$ cat src/rtl/alu_pkg.sv
// Shared definitions for the ALU time-sharing arbiter: ALU control codes and
// the arbiter state encoding.
package alu_pkg;

  typedef logic [2:0] alu_ctrl_t;

  localparam alu_ctrl_t ALU_ADD = 3'b000;
  localparam alu_ctrl_t ALU_SUB = 3'b001;
  localparam alu_ctrl_t ALU_AND = 3'b010;
  localparam alu_ctrl_t ALU_OR  = 3'b011;
  localparam alu_ctrl_t ALU_SLT = 3'b101;

  typedef enum logic [1:0] {
    ST_IDLE,
    ST_EXEC,
    ST_RESP
  } arb_state_t;

endpackage

$ cat src/rtl/alu_rr_grant.sv
// Combinational grant picker: first asserted request at or after the start
// pointer, wrapping modulo NUM_REQ. A zero pointer gives fixed priority.
module alu_rr_grant #(
  parameter int NUM_REQ = 2,
  parameter int IDXW    = $clog2(NUM_REQ)
) (
  input  logic [NUM_REQ-1:0] req,
  input  logic [IDXW-1:0]    ptr,
  output logic [NUM_REQ-1:0] gnt,
  output logic [IDXW-1:0]    idx,
  output logic               found
);

  logic [IDXW-1:0] cand;

  always_comb begin
    // NOTE: every output gets a default before the loop so no path leaves a
    // variable unassigned, which would otherwise infer a latch.
    idx   = '0;
    found = 1'b0;
    cand  = '0;
    for (int i = 0; i < NUM_REQ; i++) begin
      cand = IDXW'((int'(ptr) + i) % NUM_REQ);
      if (!found && req[cand]) begin
        found = 1'b1;
        idx   = cand;
      end
    end
    gnt = found ? (NUM_REQ'(1) << idx) : '0;
  end

endmodule

$ cat src/rtl/alu_share_arb.sv
// Time-shares one combinational ALU between NUM_REQ requesters with an
// IDLE/EXEC/RESP sequence. Define ALU_ARB_RR_EN for round-robin arbitration;
// otherwise the lowest requester index wins.
module alu_share_arb
  import alu_pkg::*;
#(
  parameter int NUM_REQ = 2,
  parameter int WIDTH   = 32
) (
  input  logic                            clk,
  input  logic                            rst,
  input  logic [NUM_REQ-1:0]              req_valid,
  output logic [NUM_REQ-1:0]              req_ready,
  input  logic [NUM_REQ-1:0][2:0]         req_ctrl,
  input  logic [NUM_REQ-1:0][WIDTH-1:0]   req_op1,
  input  logic [NUM_REQ-1:0][WIDTH-1:0]   req_op2,
  output logic [NUM_REQ-1:0]              rsp_valid,
  input  logic [NUM_REQ-1:0]              rsp_ready,
  output logic [WIDTH-1:0]                rsp_data,
  output logic                            rsp_eq,
  output alu_ctrl_t                       alu_ctrl,
  output logic [WIDTH-1:0]                alu_op1,
  output logic [WIDTH-1:0]                alu_op2,
  input  logic [WIDTH-1:0]                alu_out,
  input  logic                            alu_eq
);

  localparam int IDXW = $clog2(NUM_REQ);

  arb_state_t          state;
  logic [IDXW-1:0]     owner;
  logic [IDXW-1:0]     ptr;
  logic [IDXW-1:0]     gidx;
  logic [NUM_REQ-1:0]  gnt;
  logic                gfound;

  alu_rr_grant #(.NUM_REQ(NUM_REQ), .IDXW(IDXW)) u_grant (
    .req   (req_valid),
    .ptr   (ptr),
    .gnt   (gnt),
    .idx   (gidx),
    .found (gfound)
  );

  // Ready is offered only while idle, so at most one accept per transaction.
  assign req_ready = (state == ST_IDLE && !rst) ? gnt : '0;

`ifdef ALU_ARB_RR_EN
  always_ff @(posedge clk or posedge rst) begin
    if (rst) begin
      ptr <= '0;
    end else if (state == ST_IDLE && gfound) begin
      ptr <= (gidx == IDXW'(NUM_REQ - 1)) ? '0 : gidx + 1'b1;
    end
  end
`else
  assign ptr = '0;
`endif

  // NOTE: sequential state uses non-blocking assignments so every register
  // samples pre-edge values regardless of statement order.
  always_ff @(posedge clk or posedge rst) begin
    if (rst) begin
      state     <= ST_IDLE;
      owner     <= '0;
      alu_ctrl  <= ALU_ADD;
      alu_op1   <= '0;
      alu_op2   <= '0;
      rsp_data  <= '0;
      rsp_eq    <= 1'b0;
      rsp_valid <= '0;
    end else begin
      case (state)
        ST_IDLE: begin
          if (gfound) begin
            alu_ctrl <= req_ctrl[gidx];
            alu_op1  <= req_op1[gidx];
            alu_op2  <= req_op2[gidx];
            owner    <= gidx;
            state    <= ST_EXEC;
          end
        end
        ST_EXEC: begin
          rsp_data  <= alu_out;
          rsp_eq    <= alu_eq;
          rsp_valid <= NUM_REQ'(1) << owner;
          state     <= ST_RESP;
        end
        ST_RESP: begin
          if (rsp_ready[owner]) begin
            rsp_valid <= '0;
            state     <= ST_IDLE;
          end
        end
        default: state <= ST_IDLE;
      endcase
    end
  end

endmodule

$ cat config.mk
export PLATFORM = asap7
export DESIGN_NAME = alu_share_arb
export DESIGN_NICKNAME = d
export VERILOG_FILES = /design/src/rtl/alu_pkg.sv /design/src/rtl/alu_rr_grant.sv /design/src/rtl/alu_share_arb.sv
export SDC_FILE = /design/constraint.sdc
export NUM_CORES = 1
export LEC_CHECK = 0
export ABC_AREA = 1
export BUFFER_PORTS_ARGS = -buffer_cell BUFx2_ASAP7_75t_R
export CAP_MARGIN = 30
export CORE_UTILIZATION = 30
export CORNER = TC
export DETAILED_ROUTE_END_ITERATION = 16
export GPL_TIMING_DRIVEN = 1
export PLACE_DENSITY_LB_ADDON = 0.05
export SETUP_SLACK_MARGIN = 2.0
export SYNTH_ARGS = -nofsm -noshare
export SYNTH_HDL_FRONTEND = slang
export SYNTH_HIERARCHICAL = 1
export SYNTH_MINIMUM_KEEP_SIZE = 0
export SYNTH_SLANG_ARGS = --single-unit
$ cat constraint.sdc
# times in ps, capacitances in fF
create_clock -name clk -period 1070 [get_ports clk]
set_input_delay 107 -clock clk [delete_from_list [all_inputs] [get_ports clk]]
set_output_delay 107 -clock clk [all_outputs]
set_load 1 [all_outputs]
$ cat asap7_excerpts/config.mk
# From asap7/config.mk (excerpt)
# The design's config.mk overrides what is set with ?=.
export DONT_USE_CELLS          = *x1p*_ASAP7* *xp*_ASAP7*
export DONT_USE_CELLS          += SDF* ICG*
export PLACE_DENSITY ?= 0.60
export MIN_ROUTING_LAYER       ?= M2
export MIN_CLK_ROUTING_LAYER   ?= M4
export MAX_ROUTING_LAYER       ?= M7
$ cat asap7_excerpts/tech.lef
# From asap7/lef/asap7_tech_1x_201209.lef (excerpt)
LAYER M1
  TYPE ROUTING ;
  DIRECTION VERTICAL ;
  PITCH 0.036 ;
  WIDTH 0.018 ;
END M1
LAYER M2
  TYPE ROUTING ;
  DIRECTION HORIZONTAL ;
  WIDTH 0.018 ;
  PITCH 0.045 0.036 ;
END M2
LAYER M3
  TYPE ROUTING ;
  DIRECTION VERTICAL ;
  PITCH 0.036 ;
  WIDTH 0.018 ;
END M3
LAYER M4
  TYPE ROUTING ;
  DIRECTION HORIZONTAL ;
  PITCH 0.048 ;
  WIDTH 0.024 ;
END M4
LAYER M5
  TYPE ROUTING ;
  DIRECTION VERTICAL ;
  PITCH 0.048 ;
  WIDTH 0.024 ;
END M5
LAYER M6
  TYPE ROUTING ;
  DIRECTION HORIZONTAL ;
  PITCH 0.064 ;
  WIDTH 0.032 ;
END M6
LAYER M7
  TYPE ROUTING ;
  DIRECTION VERTICAL ;
  PITCH 0.064 ;
  WIDTH 0.032 ;
  TYPE ROUTING ;
  DIRECTION VERTICAL ;
END M7
# From asap7/lef/asap7sc7p5t_28_R_1x_220121a.lef (excerpt)
SITE asap7sc7p5t
  CLASS CORE ;
  SIZE 0.054 BY 0.270 ;
END asap7sc7p5t
$ cat asap7_excerpts/setRC.tcl
# From asap7/setRC.tcl (excerpt)
# kohm/um and fF/um, for estimates until the routed wires are extracted.
set_layer_rc -layer M2 -resistance 4.62311E-02 -capacitance 1.84542E-01
set_layer_rc -layer M3 -resistance 3.63251E-02 -capacitance 1.53955E-01
set_layer_rc -layer M4 -resistance 2.03083E-02 -capacitance 1.89434E-01
set_layer_rc -layer M5 -resistance 1.93005E-02 -capacitance 1.71593E-01
set_layer_rc -layer M6 -resistance 1.18619E-02 -capacitance 1.76146E-01
set_layer_rc -layer M7 -resistance 1.25311E-02 -capacitance 1.47030E-01
set_wire_rc -signal -resistance 3.23151E-02 -capacitance 1.73323E-01
set_wire_rc -clock -resistance 5.13971E-02 -capacitance 1.44549E-01
$ cat asap7_excerpts/cells.lib
/* Excerpt of the cell library that the flow read, with its values unchanged. Cells: for some kinds
   of gate, the type with the most instances after synthesis (run 1). It also covers part of the
   worst setup path after layout (run 1). Delay tables are given for some arcs of that path, cut to
   the rows and columns near its slews and loads. Units and nominal conditions, the same in each
   file, are given once. Everything else is left out. */
/* asap7/lib/NLDM/asap7sc7p5t_AO_RVT_TT_nldm_211120.lib.gz */
library (asap7sc7p5t_AO_RVT_TT_nldm_211120) {
  delay_model : table_lookup;
  capacitive_load_unit (1,ff);
  leakage_power_unit : "1pW";
  time_unit : "1ps";
  voltage_unit : "1V";
  nom_temperature : 25;
  nom_voltage : 0.7;
  operating_conditions (PVT_0P7V_25C) {
    process : 1;
    temperature : 25;
    voltage : 0.7;
  }
  lu_table_template (delay_template_7x7_x1) {
    variable_1 : input_net_transition;
    variable_2 : total_output_net_capacitance;
  }
  cell (AO21x1_ASAP7_75t_R) {
    area : 0.08748;
    leakage_power () {
      value : 121.333;
    }
    pin (Y) {
      direction : output;
      function : "(A1 * A2) + (B)";
    }
    pin (A1) {
      direction : input;
      capacitance : 0.556025;
      rise_capacitance : 0.556025;
      fall_capacitance : 0.547479;
    }
    pin (A2) {
      direction : input;
      capacitance : 0.57002;
      rise_capacitance : 0.57002;
      fall_capacitance : 0.56961;
    }
    pin (B) {
      direction : input;
      capacitance : 0.570737;
      rise_capacitance : 0.56451;
      fall_capacitance : 0.570737;
    }
  }
  cell (AO21x2_ASAP7_75t_R) {
    area : 0.10206;
    pin (Y) {
      direction : output;
      function : "(A1 * A2) + (B)";
      timing () {
        related_pin : "A2";
        timing_sense : positive_unate;
        timing_type : combinational;
        cell_rise (delay_template_7x7_x1) {
          index_1 ("80, 160, 320");
          index_2 ("1.44, 2.88, 5.76");
          values ( \
            "37.2741, 41.0506, 47.4901", \
            "46.685, 50.6891, 57.2501", \
            "58.9256, 63.477, 70.4115" \
          );
        }
      }
    }
    pin (A1) {
      direction : input;
      capacitance : 0.556339;
      rise_capacitance : 0.556339;
      fall_capacitance : 0.548766;
    }
    pin (A2) {
      direction : input;
      capacitance : 0.5718;
      rise_capacitance : 0.5718;
      fall_capacitance : 0.571398;
    }
    pin (B) {
      direction : input;
      capacitance : 0.572446;
      rise_capacitance : 0.565206;
      fall_capacitance : 0.572446;
    }
  }
}
/* asap7/lib/NLDM/asap7sc7p5t_INVBUF_RVT_TT_nldm_220122.lib.gz */
library (asap7sc7p5t_INVBUF_RVT_TT_nldm_211120) {
  lu_table_template (delay_template_7x7_x1) {
    variable_1 : input_net_transition;
    variable_2 : total_output_net_capacitance;
  }
  cell (BUFx3_ASAP7_75t_R) {
    area : 0.08748;
    pin (Y) {
      direction : output;
      function : "A";
      timing () {
        related_pin : "A";
        timing_sense : positive_unate;
        timing_type : combinational;
        cell_rise (delay_template_7x7_x1) {
          index_1 ("160, 320");
          index_2 ("23.04, 46.08, 92.16");
          values ( \
            "72.6131, 103.187, 164.469", \
            "85.4655, 115.86, 176.886" \
          );
        }
      }
    }
    pin (A) {
      direction : input;
      capacitance : 0.62959;
      rise_capacitance : 0.62959;
      fall_capacitance : 0.629566;
    }
  }
  cell (INVx1_ASAP7_75t_R) {
    area : 0.04374;
    leakage_power () {
      value : 51.1588;
    }
    pin (Y) {
      direction : output;
      function : "!A";
    }
    pin (A) {
      direction : input;
      capacitance : 0.619928;
      rise_capacitance : 0.619928;
      fall_capacitance : 0.619647;
    }
  }
}
/* asap7/lib/NLDM/asap7sc7p5t_SEQ_RVT_TT_nldm_220123.lib */
library (asap7sc7p5t_SEQ_RVT_TT_nldm_220123) {
  lu_table_template (delay_template_7x7) {
    variable_1 : input_net_transition;
    variable_2 : total_output_net_capacitance;
  }
  cell (DFFASRHQNx1_ASAP7_75t_R) {
    area : 0.37908;
    leakage_power () {
      value : 288.555;
    }
    pin (QN) {
      direction : output;
      function : "IQN";
      timing () {
        related_pin : "CLK";
        timing_sense : non_unate;
        timing_type : rising_edge;
        cell_rise (delay_template_7x7) {
          index_1 ("10, 20, 40, 80");
          index_2 ("2.88, 5.76");
          values ( \
            "66.7304, 80.8384", \
            "70.0939, 84.197", \
            "75.668, 89.7751", \
            "83.5705, 97.6775" \
          );
        }
      }
    }
    pin (CLK) {
      direction : input;
      capacitance : 0.462899;
      rise_capacitance : 0.462899;
      fall_capacitance : 0.461096;
    }
    pin (D) {
      direction : input;
      capacitance : 0.561679;
      rise_capacitance : 0.561679;
      fall_capacitance : 0.558755;
    }
    pin (RESETN) {
      direction : input;
      capacitance : 0.73979;
      rise_capacitance : 0.73979;
      fall_capacitance : 0.737324;
    }
    pin (SETN) {
      direction : input;
      capacitance : 1.07945;
      rise_capacitance : 1.07724;
      fall_capacitance : 1.07945;
    }
    ff (IQN,IQNN) {
      clear : "!SETN";
      clocked_on : "CLK";
      next_state : "!D";
      preset : "!RESETN";
    }
  }
}
/* asap7/lib/NLDM/asap7sc7p5t_SIMPLE_RVT_TT_nldm_211120.lib.gz */
library (asap7sc7p5t_SIMPLE_RVT_TT_nldm_211120) {
  lu_table_template (delay_template_7x7_x1) {
    variable_1 : input_net_transition;
    variable_2 : total_output_net_capacitance;
  }
  cell (AND2x2_ASAP7_75t_R) {
    area : 0.08748;
    leakage_power () {
      value : 149.786;
    }
    pin (Y) {
      direction : output;
      function : "(A * B)";
    }
    pin (A) {
      direction : input;
      capacitance : 0.483326;
      rise_capacitance : 0.483326;
      fall_capacitance : 0.470103;
    }
    pin (B) {
      direction : input;
      capacitance : 0.526322;
      rise_capacitance : 0.526025;
      fall_capacitance : 0.526322;
    }
  }
  cell (AND3x4_ASAP7_75t_R) {
    area : 0.20412;
    pin (Y) {
      direction : output;
      function : "(A * B * C)";
      timing () {
        related_pin : "B";
        timing_sense : positive_unate;
        timing_type : combinational;
        cell_rise (delay_template_7x7_x1) {
          index_1 ("40, 80, 160");
          index_2 ("46.08, 92.16, 184.32");
          values ( \
            "82.595, 128.612, 220.356", \
            "89.8634, 135.897, 227.635", \
            "99.3147, 145.704, 237.468" \
          );
        }
      }
    }
    pin (A) {
      direction : input;
      capacitance : 0.994911;
      rise_capacitance : 0.993495;
      fall_capacitance : 0.994911;
    }
    pin (B) {
      direction : input;
      capacitance : 0.952843;
      rise_capacitance : 0.952843;
      fall_capacitance : 0.916372;
    }
    pin (C) {
      direction : input;
      capacitance : 0.984791;
      rise_capacitance : 0.984791;
      fall_capacitance : 0.947261;
    }
  }
  cell (NOR2x1_ASAP7_75t_R) {
    area : 0.08748;
    leakage_power () {
      value : 82.0628;
    }
    pin (Y) {
      direction : output;
      function : "(!A * !B)";
    }
    pin (A) {
      direction : input;
      capacitance : 1.00136;
      rise_capacitance : 0.963743;
      fall_capacitance : 1.00136;
    }
    pin (B) {
      direction : input;
      capacitance : 1.01718;
      rise_capacitance : 1.01718;
      fall_capacitance : 1.01471;
    }
  }
}
The excerpt's cells in the synthesized netlist (run 1).
Instances and area: AO21x1 (count 117, area 10.235 µm²); INVx1 (count 109, area 4.768 µm²); DFFASRHQNx1 (count 105, area 39.803 µm²); NOR2x1 (count 71, area 6.211 µm²); AND2x2 (count 67, area 5.861 µm²); AO21x2 (count 52, area 5.307 µm²); BUFx3 (count 9, area 0.787 µm²); AND3x4 (count 1, area 0.204 µm²); types not in the excerpt (15) (count 84, area 8.865 µm²); all cells (count 615, area 82.042 µm²).

Slew, load and delay along the final worst setup path (run 1). With extracted wires. A load is pins plus wire; the timer also models wire resistance, so a delay can differ from the table's value at that load.

Kind: register -> register. Launch clock arrival: 67.0 ps.

Arc by arc: DFFASRHQNx1 (arc CLK to QN, transitions rise to rise, input wire delay 0.0 ps, input transition 30.0 ps, fanout 4, load 3.92 fF, cell delay 77.8 ps); AND3x4 (arc B to Y, transitions rise to rise, input wire delay 0.4 ps, input transition 49.5 ps, fanout 76, load 69.69 fF, cell delay 91.9 ps); BUFx3 (arc A to Y, transitions rise to rise, input wire delay 10.5 ps, input transition 182.4 ps, fanout 62, load 56.13 fF, cell delay 100.8 ps); AO21x2 (arc A2 to Y, transitions rise to rise, input wire delay 33.6 ps, input transition 213.4 ps, fanout 1, load 0.76 fF, cell delay 48.8 ps).

Data arrival time: 430.8 ps. Data required time: 1120.6 ps. Setup slack: 689.8 ps.

==> flow_summary.rst, run 1 <==
.. list-table::
   :header-rows: 1

   * - Metric
     - Value
   * - Leakage component of the power
     - roughly 71 nW
   * - Critical Path Max Stage Delay
     - between 100 and 150 ps
   * - Fraction of synthesized cell area taken by the top area cell type
     - between 40% and 50%
   * - Top FF cell, synth
     - DFFASRHQNx1
   * - Unrepaired setup endpoints after global routing
     - no
   * - Relative max-transition margin
     - between 30 and 40%
   * - Final setup margin
     - 690 ps
   * - Violation count after the first detailed-route iteration
     - 102
   * - Worst-path cell with the longest stage delay
     - BUFx3
   * - Number of standard-cell rows in the floorplan
     - 60
   * - Total of flip-flops plus latches after synthesis
     - between 100 and 150
   * - Number of setup violations in the final report
     - 0
   * - Worst-case vdd ir drop
     - 2360 µV
   * - Final routed DRC violation total
     - 0
   * - Layout area overhead
     - 30.7%
   * - Area of the mapped netlist
     - around 82 µm²
   * - Final estimated routing congestion in global placement
     - 0.532
   * - Required time at the endpoint of the critical path
     - 1121 ps
   * - Number of max-capacitance violations reported
     - 0
   * - Worst-path fanout max
     - 76
   * - Power density cells
     - roughly 5400 nW/µm²
   * - Number of antenna cells inserted
     - 0
   * - DP Wirelength
     - approximately 1.5 mm
   * - DIE HEIGHT
     - approximately 19 µm
   * - Antenna violation net count after detailed routing
     - 0
   * - Share of cells above drive strength 1
     - 43.3%
   * - Length in cells of the worst reg-to-reg path
     - 3
   * - Run status
     - completed
   * - Core Box Area
     - 267 µm²
   * - NumNets Final
     - roughly 1.1k
   * - Setup total negative slack
     - 0 ps
   * - Synthesized instance count
     - about 620
   * - Worst clock skew on the final layout
     - between 4 and 5 ps
   * - Critical Setup Path Class
     - flop to flop
   * - Critical path endpoint category
     - flop
   * - Number of warning messages in the yosys log
     - 33
   * - DP Worst Slack
     - 626 ps
   * - Worst endpoint data arrival time
     - 431 ps
   * - Crit start category
     - flop
   * - Routed wire length
     - ~2.1 mm
   * - R2R setup slack
     - about 690 ps
   * - Number of buffers and inverters on the critical path
     - 1
   * - Biggest area consumer among synthesized cells
     - DFFASRHQNx1
   * - Synth top area cells
     - DFFASRHQNx1 (49%), AO21x1 (12%), NOR2x1 (7.6%)
   * - Number of endpoints with negative hold slack in the final report
     - 0
   * - Sequential element share of the synthesized area
     - roughly half
   * - Worst Hold Class
     - input pin to asynchronous set/reset pin
   * - Initial Utilization
     - a little under a third
   * - Clock tree buffer depth
     - 2
   * - Synthesized area divided by synthesized cell count
     - about 0.13 µm²
   * - Max-slew violation count
     - 0
   * - Tightest hold margin
     - roughly 63 ps
   * - Detailed-router iteration count before antenna repair
     - 3
   * - Cell family contributing the most delay on the critical path
     - buffers and inverters
   * - Routed length on M3
     - between 800 and 900 µm
   * - Routed WL per cell
     - roughly 1.9 µm
   * - Commonest cells post-synth
     - AO21x1 (117), INVx1 (109), DFFASRHQNx1 (105)
   * - Via-to-Cell Ratio
     - 5.64
   * - Die X-Extent
     - ~19 µm
   * - Filler Cell Count
     - between 1.5k and 2k
   * - Vias
     - ~6k
   * - M4 wire len
     - approximately 210 µm
   * - Time the worst path needs with I/O delays and setup
     - roughly 380 ps
   * - Pin count of the biggest net entering global routing
     - between 70 and 80
   * - Post-cts resize count
     - 0
   * - CTS HTree Levels
     - 3
   * - Post-place instance area
     - between 100 and 150 µm²
   * - Post-route cell area
     - between 100 and 150 µm²
   * - Post-CTS setup repair buffer count
     - 0
   * - Root buffer selected by CTS
     - BUFx4
   * - Total global routing track utilization
     - under 10%
   * - Cell-by-cell trace of the critical path
     - AND3x4 > BUFx3 > AO21x2
   * - CTS tree
     - done
   * - IO Pins
     - 277
   * - Peak clock frequency supported by timing
     - 2630 MHz
   * - Clock latency of the later-clocked register in the worst-skew pair
     - 67 ps
   * - DIE AREA
     - between 300 and 400 µm²
   * - Detailed-routing wirelength on M2
     - 810 µm
   * - Hold buffer count at CTS
     - 0
   * - Count of different cell masters after synthesis
     - 23
   * - Clock sink total
     - 105
   * - Most repeated cell in the gate-level netlist after synthesis
     - AO21x1
   * - Count of input and output buffers
     - around 280
   * - Number of CTS-inserted buffers
     - 9
   * - Vias in the first global route
     - a little under 6k
   * - Worst flop-to-flop path startpoint
     - state[0]$_DFFE_PP0P_
   * - Fraction of synthesis flops using an asynchronous set or reset pin
     - 100%
   * - Clock edge transition at the registers on the reported setup and hold paths
     - ~31 ps
   * - Wire length of the first global-routing pass
     - around 3.1 mm
   * - Design Power
     - around 0.58 mW
   * - Transition time at the pin with the least slew margin
     - approximately 210 ps
   * - Overflow after GRT
     - 0
   * - Share of the clock period used by the worst path
     - between 30% and 40%
   * - Endpoint of the worst-slack reg-to-reg timing path
     - alu_op2[18]$_DFFE_PP0P_
==> stage by stage <==
stage,util (%),std cells
5_1_grt,40.2,1095
4_1_cts,40.2,1095
2_1_floorplan,-,720
3_3_place_gp,39.6,1080
6_report,40.2,1095
3_5_place_dp,39.6,1080
==> worst register-to-register path: cells and delay by family, from the launching register on <==
kind | cells | stage delay (ps)
and+or+nand+nor | 1 | 92
AOI/OAI and AO/OA | 1 | 82
DFF | 1 | 78
buffers and inverters | 1 | 111
==> power by group <==
part           internal [mW]  leakage, nW  switching, mW  total [mW]
Combinational          0.148         51.0          0.143       0.292
Sequential             0.193         17.8         0.0328       0.226
Clock                 0.0234         1.94         0.0393      0.0626
Total                  0.365         70.8          0.216       0.581
==> placed cells by master (no fill, tap or decap) <==
cell type,n
BUFx2,276
AO21x1,117
INVx1,108
DFFASRHQNx1,105
TIEHIx1,105
NOR2x1,71
AND2x2,67
AO21x2,52
AND3x1,33
BUFx4,9
NAND2x1,5
INVx3,4
BUFx3,4
INVx2,3
AOI21x1,3
OAI21x1,2
AND4x1,2
BUFx8,2
TIELOx1,2
NAND2x2,1
AND3x4,1
OR2x2,1
INVx4,1
INVx5,1
==> layer usage <==
layer,vias up,global-route usage [%]
M7,-,0
M6,0,0
M5,2,3.85
M4,164,3.67
M3,345,12.4
M2,3158,15.7
M1,2509,-
==> logic make-up after synthesis <==
logic type | after synthesis | synth area share, %
DFF | 105 | 48.5
AOI/OAI and AO/OA | 174 | 19.7
buffers and inverters | 153 | 12.2
and+or+nand+nor | 181 | 19.5
other | 2 | 0.107
==> sequential cells by signal, indices dropped and copies added, names as in the netlist <==
name       cells
alu_op1       32
alu_op2       32
rsp_data      32
alu_ctrl       3
rsp_valid      2
state          2
owner          1
rsp_eq         1
==> worst max-delay path by stage <==
stage	startpoint	endpoint	slack, ps	cells past startpoint
4_1_cts	req_valid[1]	req_ready[1]	673	6
3_5_place_dp	req_valid[1]	alu_op2[11]$_DFFE_PP0P_	626	6
5_1_grt	state[0]$_DFFE_PP0P_	alu_op2[29]$_DFFE_PP0P_	680	4
2_1_floorplan	rst	req_ready[0]	438	2
6_report	state[0]$_DFFE_PP0P_	alu_op2[18]$_DFFE_PP0P_	690	3
3_3_place_gp	req_valid[1]	alu_op2[9]$_DFFE_PP0P_	628	6
==> area by class of cell <==
type | instances | area, µm² | area share (%)
inverters | 113 | 5.04 | 4.70
flip-flops and latches | 105 | 39.8 | 37.1
clock buffers | 11 | 1.27 | 1.18
clock inverters | 4 | 0.335 | 0.313
well taps | 120 | 3.50 | 3.26
multi-input cells | 355 | 32.2 | 30.0
repair buffers | 280 | 20.5 | 19.1
tie cells | 107 | 4.68 | 4.36
(Power assumes the default switching activity.)
==> inputs of run 2 (changes only) <==
clock period = 390 ps   (was 1070 ps; I/O delays follow)
==> run 2 against run 1 <==
Effect of this change: critical endpoint is now req_ready[0]; via count grew 3.9%; combinational power grew to 2.8 times the previous value; sequential cell count is the same; first-iteration DRC count grew 31%; utilization grew 1.2 points.
==> flow_summary.rst, run 2 (synthesis gave the netlist of run 1 again) <==
.. list-table::
   :header-rows: 1

   * - Metric
     - Value
   * - Layer with the highest usage
     - M2
   * - Number of setup violations in the final report
     - 0
   * - Final estimated routing congestion in global placement
     - about 0.54
   * - Relative max-transition margin
     - between 30% and 40%
   * - DIE AREA
     - between 300 and 400 µm²
   * - Beginning of the worst hold path
     - req_op1[26]
   * - Vias
     - 6416
   * - NumNets Final
     - between 1k and 1.5k
   * - Commonest cells after routing, fill and taps aside
     - BUFx2 (311), AO21x1 (117), INVx1 (108)
   * - Unrepaired setup endpoints after global routing
     - no
   * - Length in cells of the worst reg-to-reg path
     - 3
   * - DP Wirelength
     - about 1.5 mm
   * - DIE HEIGHT
     - approximately 19 µm
   * - Antenna violation net count after detailed routing
     - 0
   * - Setup total negative slack
     - 0 ps
   * - Core Box Area
     - 267 µm²
   * - Clock sink total
     - roughly 110
   * - Final setup margin
     - between 80 and 90 ps
   * - Share of the clock period used by the worst path
     - 79.1%
   * - Root buffer selected by CTS
     - BUFx4
   * - Critical path endpoint category
     - output pin
   * - Post-cts resize count
     - 0
   * - Number of antenna cells inserted
     - 0
   * - Die X-Extent
     - between 15 and 20 µm
   * - Number of CTS-inserted buffers
     - 9
   * - CTS tree
     - done
   * - Worst endpoint data arrival time
     - 270 ps
   * - Number of max-capacitance violations reported
     - 0
   * - Critical Setup Path Class
     - flop to output pin
   * - Total global routing track utilization
     - 7.24%
   * - Number of standard-cell rows in the floorplan
     - 60
   * - DP Worst Slack
     - between 100 and 150 ps
   * - Worst Hold Path EP
     - alu_op1[26]$_DFFE_PP0P_
   * - Via-to-Cell Ratio
     - approximately 5.7
   * - Leading cell type in the layout, fill and taps excluded
     - BUFx2
   * - Final routed DRC violation total
     - 0
   * - Routed WL per cell
     - roughly 1.8 µm
   * - Clock latency of the later-clocked register in the worst-skew pair
     - 67 ps
   * - Hold-critical path depth
     - 3
   * - Layout area overhead
     - 34.7%
   * - Routed wire length
     - 2.07 mm
   * - Count of input and output buffers
     - approximately 280
   * - Clock tree buffer depth
     - 2
   * - Power density cells
     - 14600 nW/µm²
   * - Worst Hold Class
     - input pin to flop
   * - Violation count after the first detailed-route iteration
     - ~130
   * - M4 Resource Use GR
     - around 3.3%
   * - Peak clock frequency supported by timing
     - between 3000 and 4000 MHz
   * - Worst-path fanout max
     - 37
   * - Overflow after GRT
     - 0
   * - IO Pins
     - about 280
   * - Number of endpoints with negative hold slack in the final report
     - 0
   * - CTS HTree Levels
     - 3
   * - Max-slew violation count
     - 0
   * - Initial Utilization
     - 30.7%
   * - R2R setup slack
     - around 120 ps
   * - Regs by FF count
     - alu_op1 (32), alu_op2 (32), rsp_data (32)
   * - Worst-case vdd ir drop
     - roughly 6700 µV
   * - Time the worst path needs with I/O delays and setup
     - roughly 300 ps
   * - Worst flop-to-flop path startpoint
     - state[1]$_DFFE_PP0P_
   * - Layout Utilization
     - 41.4%
   * - Pin count of the biggest net entering global routing
     - roughly 110
   * - Transition time at the pin with the least slew margin
     - 219 ps
   * - M2 usage
     - 16.5%
   * - Endpoint of the worst-slack reg-to-reg timing path
     - alu_op1[18]$_DFFE_PP0P_
   * - Leakage component of the power
     - 74.2 nW
   * - Required time at the endpoint of the critical path
     - 351 ps
   * - Crit start category
     - flop
   * - Worst clock skew on the final layout
     - 4.72 ps
   * - Clock edge transition at the registers on the reported setup and hold paths
     - approximately 31 ps
   * - Wire length of the first global-routing pass
     - 3.19 mm
   * - Design Power
     - roughly 1.6 mW
   * - Detailed-router iteration count before antenna repair
     - 4
   * - Run status
     - completed
   * - M3 usage
     - 12.8%
   * - Share of cells above drive strength 1
     - a little under half
   * - Vias in the first global route
     - around 6.2k
run 2: cell types whose count changed in the layout (fill, tap and decap cells not counted):
cell,previous run,this run
BUFx2,276,311
BUFx8,2,0
BUFx10,0,1
INVx6,0,2
INVx5,1,0
BUFx3,4,5
BUFx6f,0,4
INVx3,4,3
INVx4,1,2
run 2: critical path, cell delays in order, from the launching register on:
cell and delay (ps):
DFFASRHQNx1 77, BUFx3 59, AND4x1 44, BUFx2 21
run 2: timing repair:
item | in CTS | in global routing
hold buffers | 33 | 2
hold endpoints to repair | 33 | 2
setup buffers | 0 | 0
run 2: per-layer routing:
layer / vias up / wire length, µm / part of all wire, %
M4: 149 / 216 / 10
M2: 3309 / 842 / 41
M7: - / 0 / 0
M5: 0 / 148 / 7.1
M1: 2589 / - / -
M3: 369 / 864 / 42
M6: 0 / 0 / 0
run 2: cell type report:
cell class / instances / area [µm²]
multi-input cells: 355 / 32.2
well taps: 120 / 3.50
clock inverters: 5 / 0.481
inverters: 113 / 5.04
repair buffers: 320 / 23.7
flip-flops and latches: 105 / 39.8
clock buffers: 10 / 1.12
fillers: 1519 / 156
tie cells: 107 / 4.68
run 2: where the power goes:
part           switching, mW  leakage, nW  total (mW)  internal [mW]
Sequential            0.0905         17.8       0.621          0.531
Combinational          0.399         54.4       0.816          0.418
Clock                  0.111         1.97       0.171         0.0600
Total                  0.600         74.2        1.61           1.01
run 2: through the flow:
step           hold WS [ps]  instances  instance area (µm²)
2_1_floorplan          58.0        720                 86.6
5_1_grt               0.331       1135                  110
4_1_cts                1.29       1133                  110
6_report               4.77       1135                  110
3_3_place_gp           69.2       1085                  106
3_5_place_dp           68.2       1085                  106
run 2: how the worst max path moves through the flow:
stage	end	from	depth (start not counted)	slack, ps
global route	req_ready[1]	state[1]$_DFFE_PP0P_	3	67
CTS	req_ready[1]	state[1]$_DFFE_PP0P_	3	75
global placement	alu_op1[20]$_DFFE_PP0P_	req_valid[1]	7	124
finish	req_ready[0]	state[1]$_DFFE_PP0P_	3	81
floorplan	req_ready[0]	rst	2	82
detailed placement	alu_op1[16]$_DFFE_PP0P_	req_valid[1]	7	121
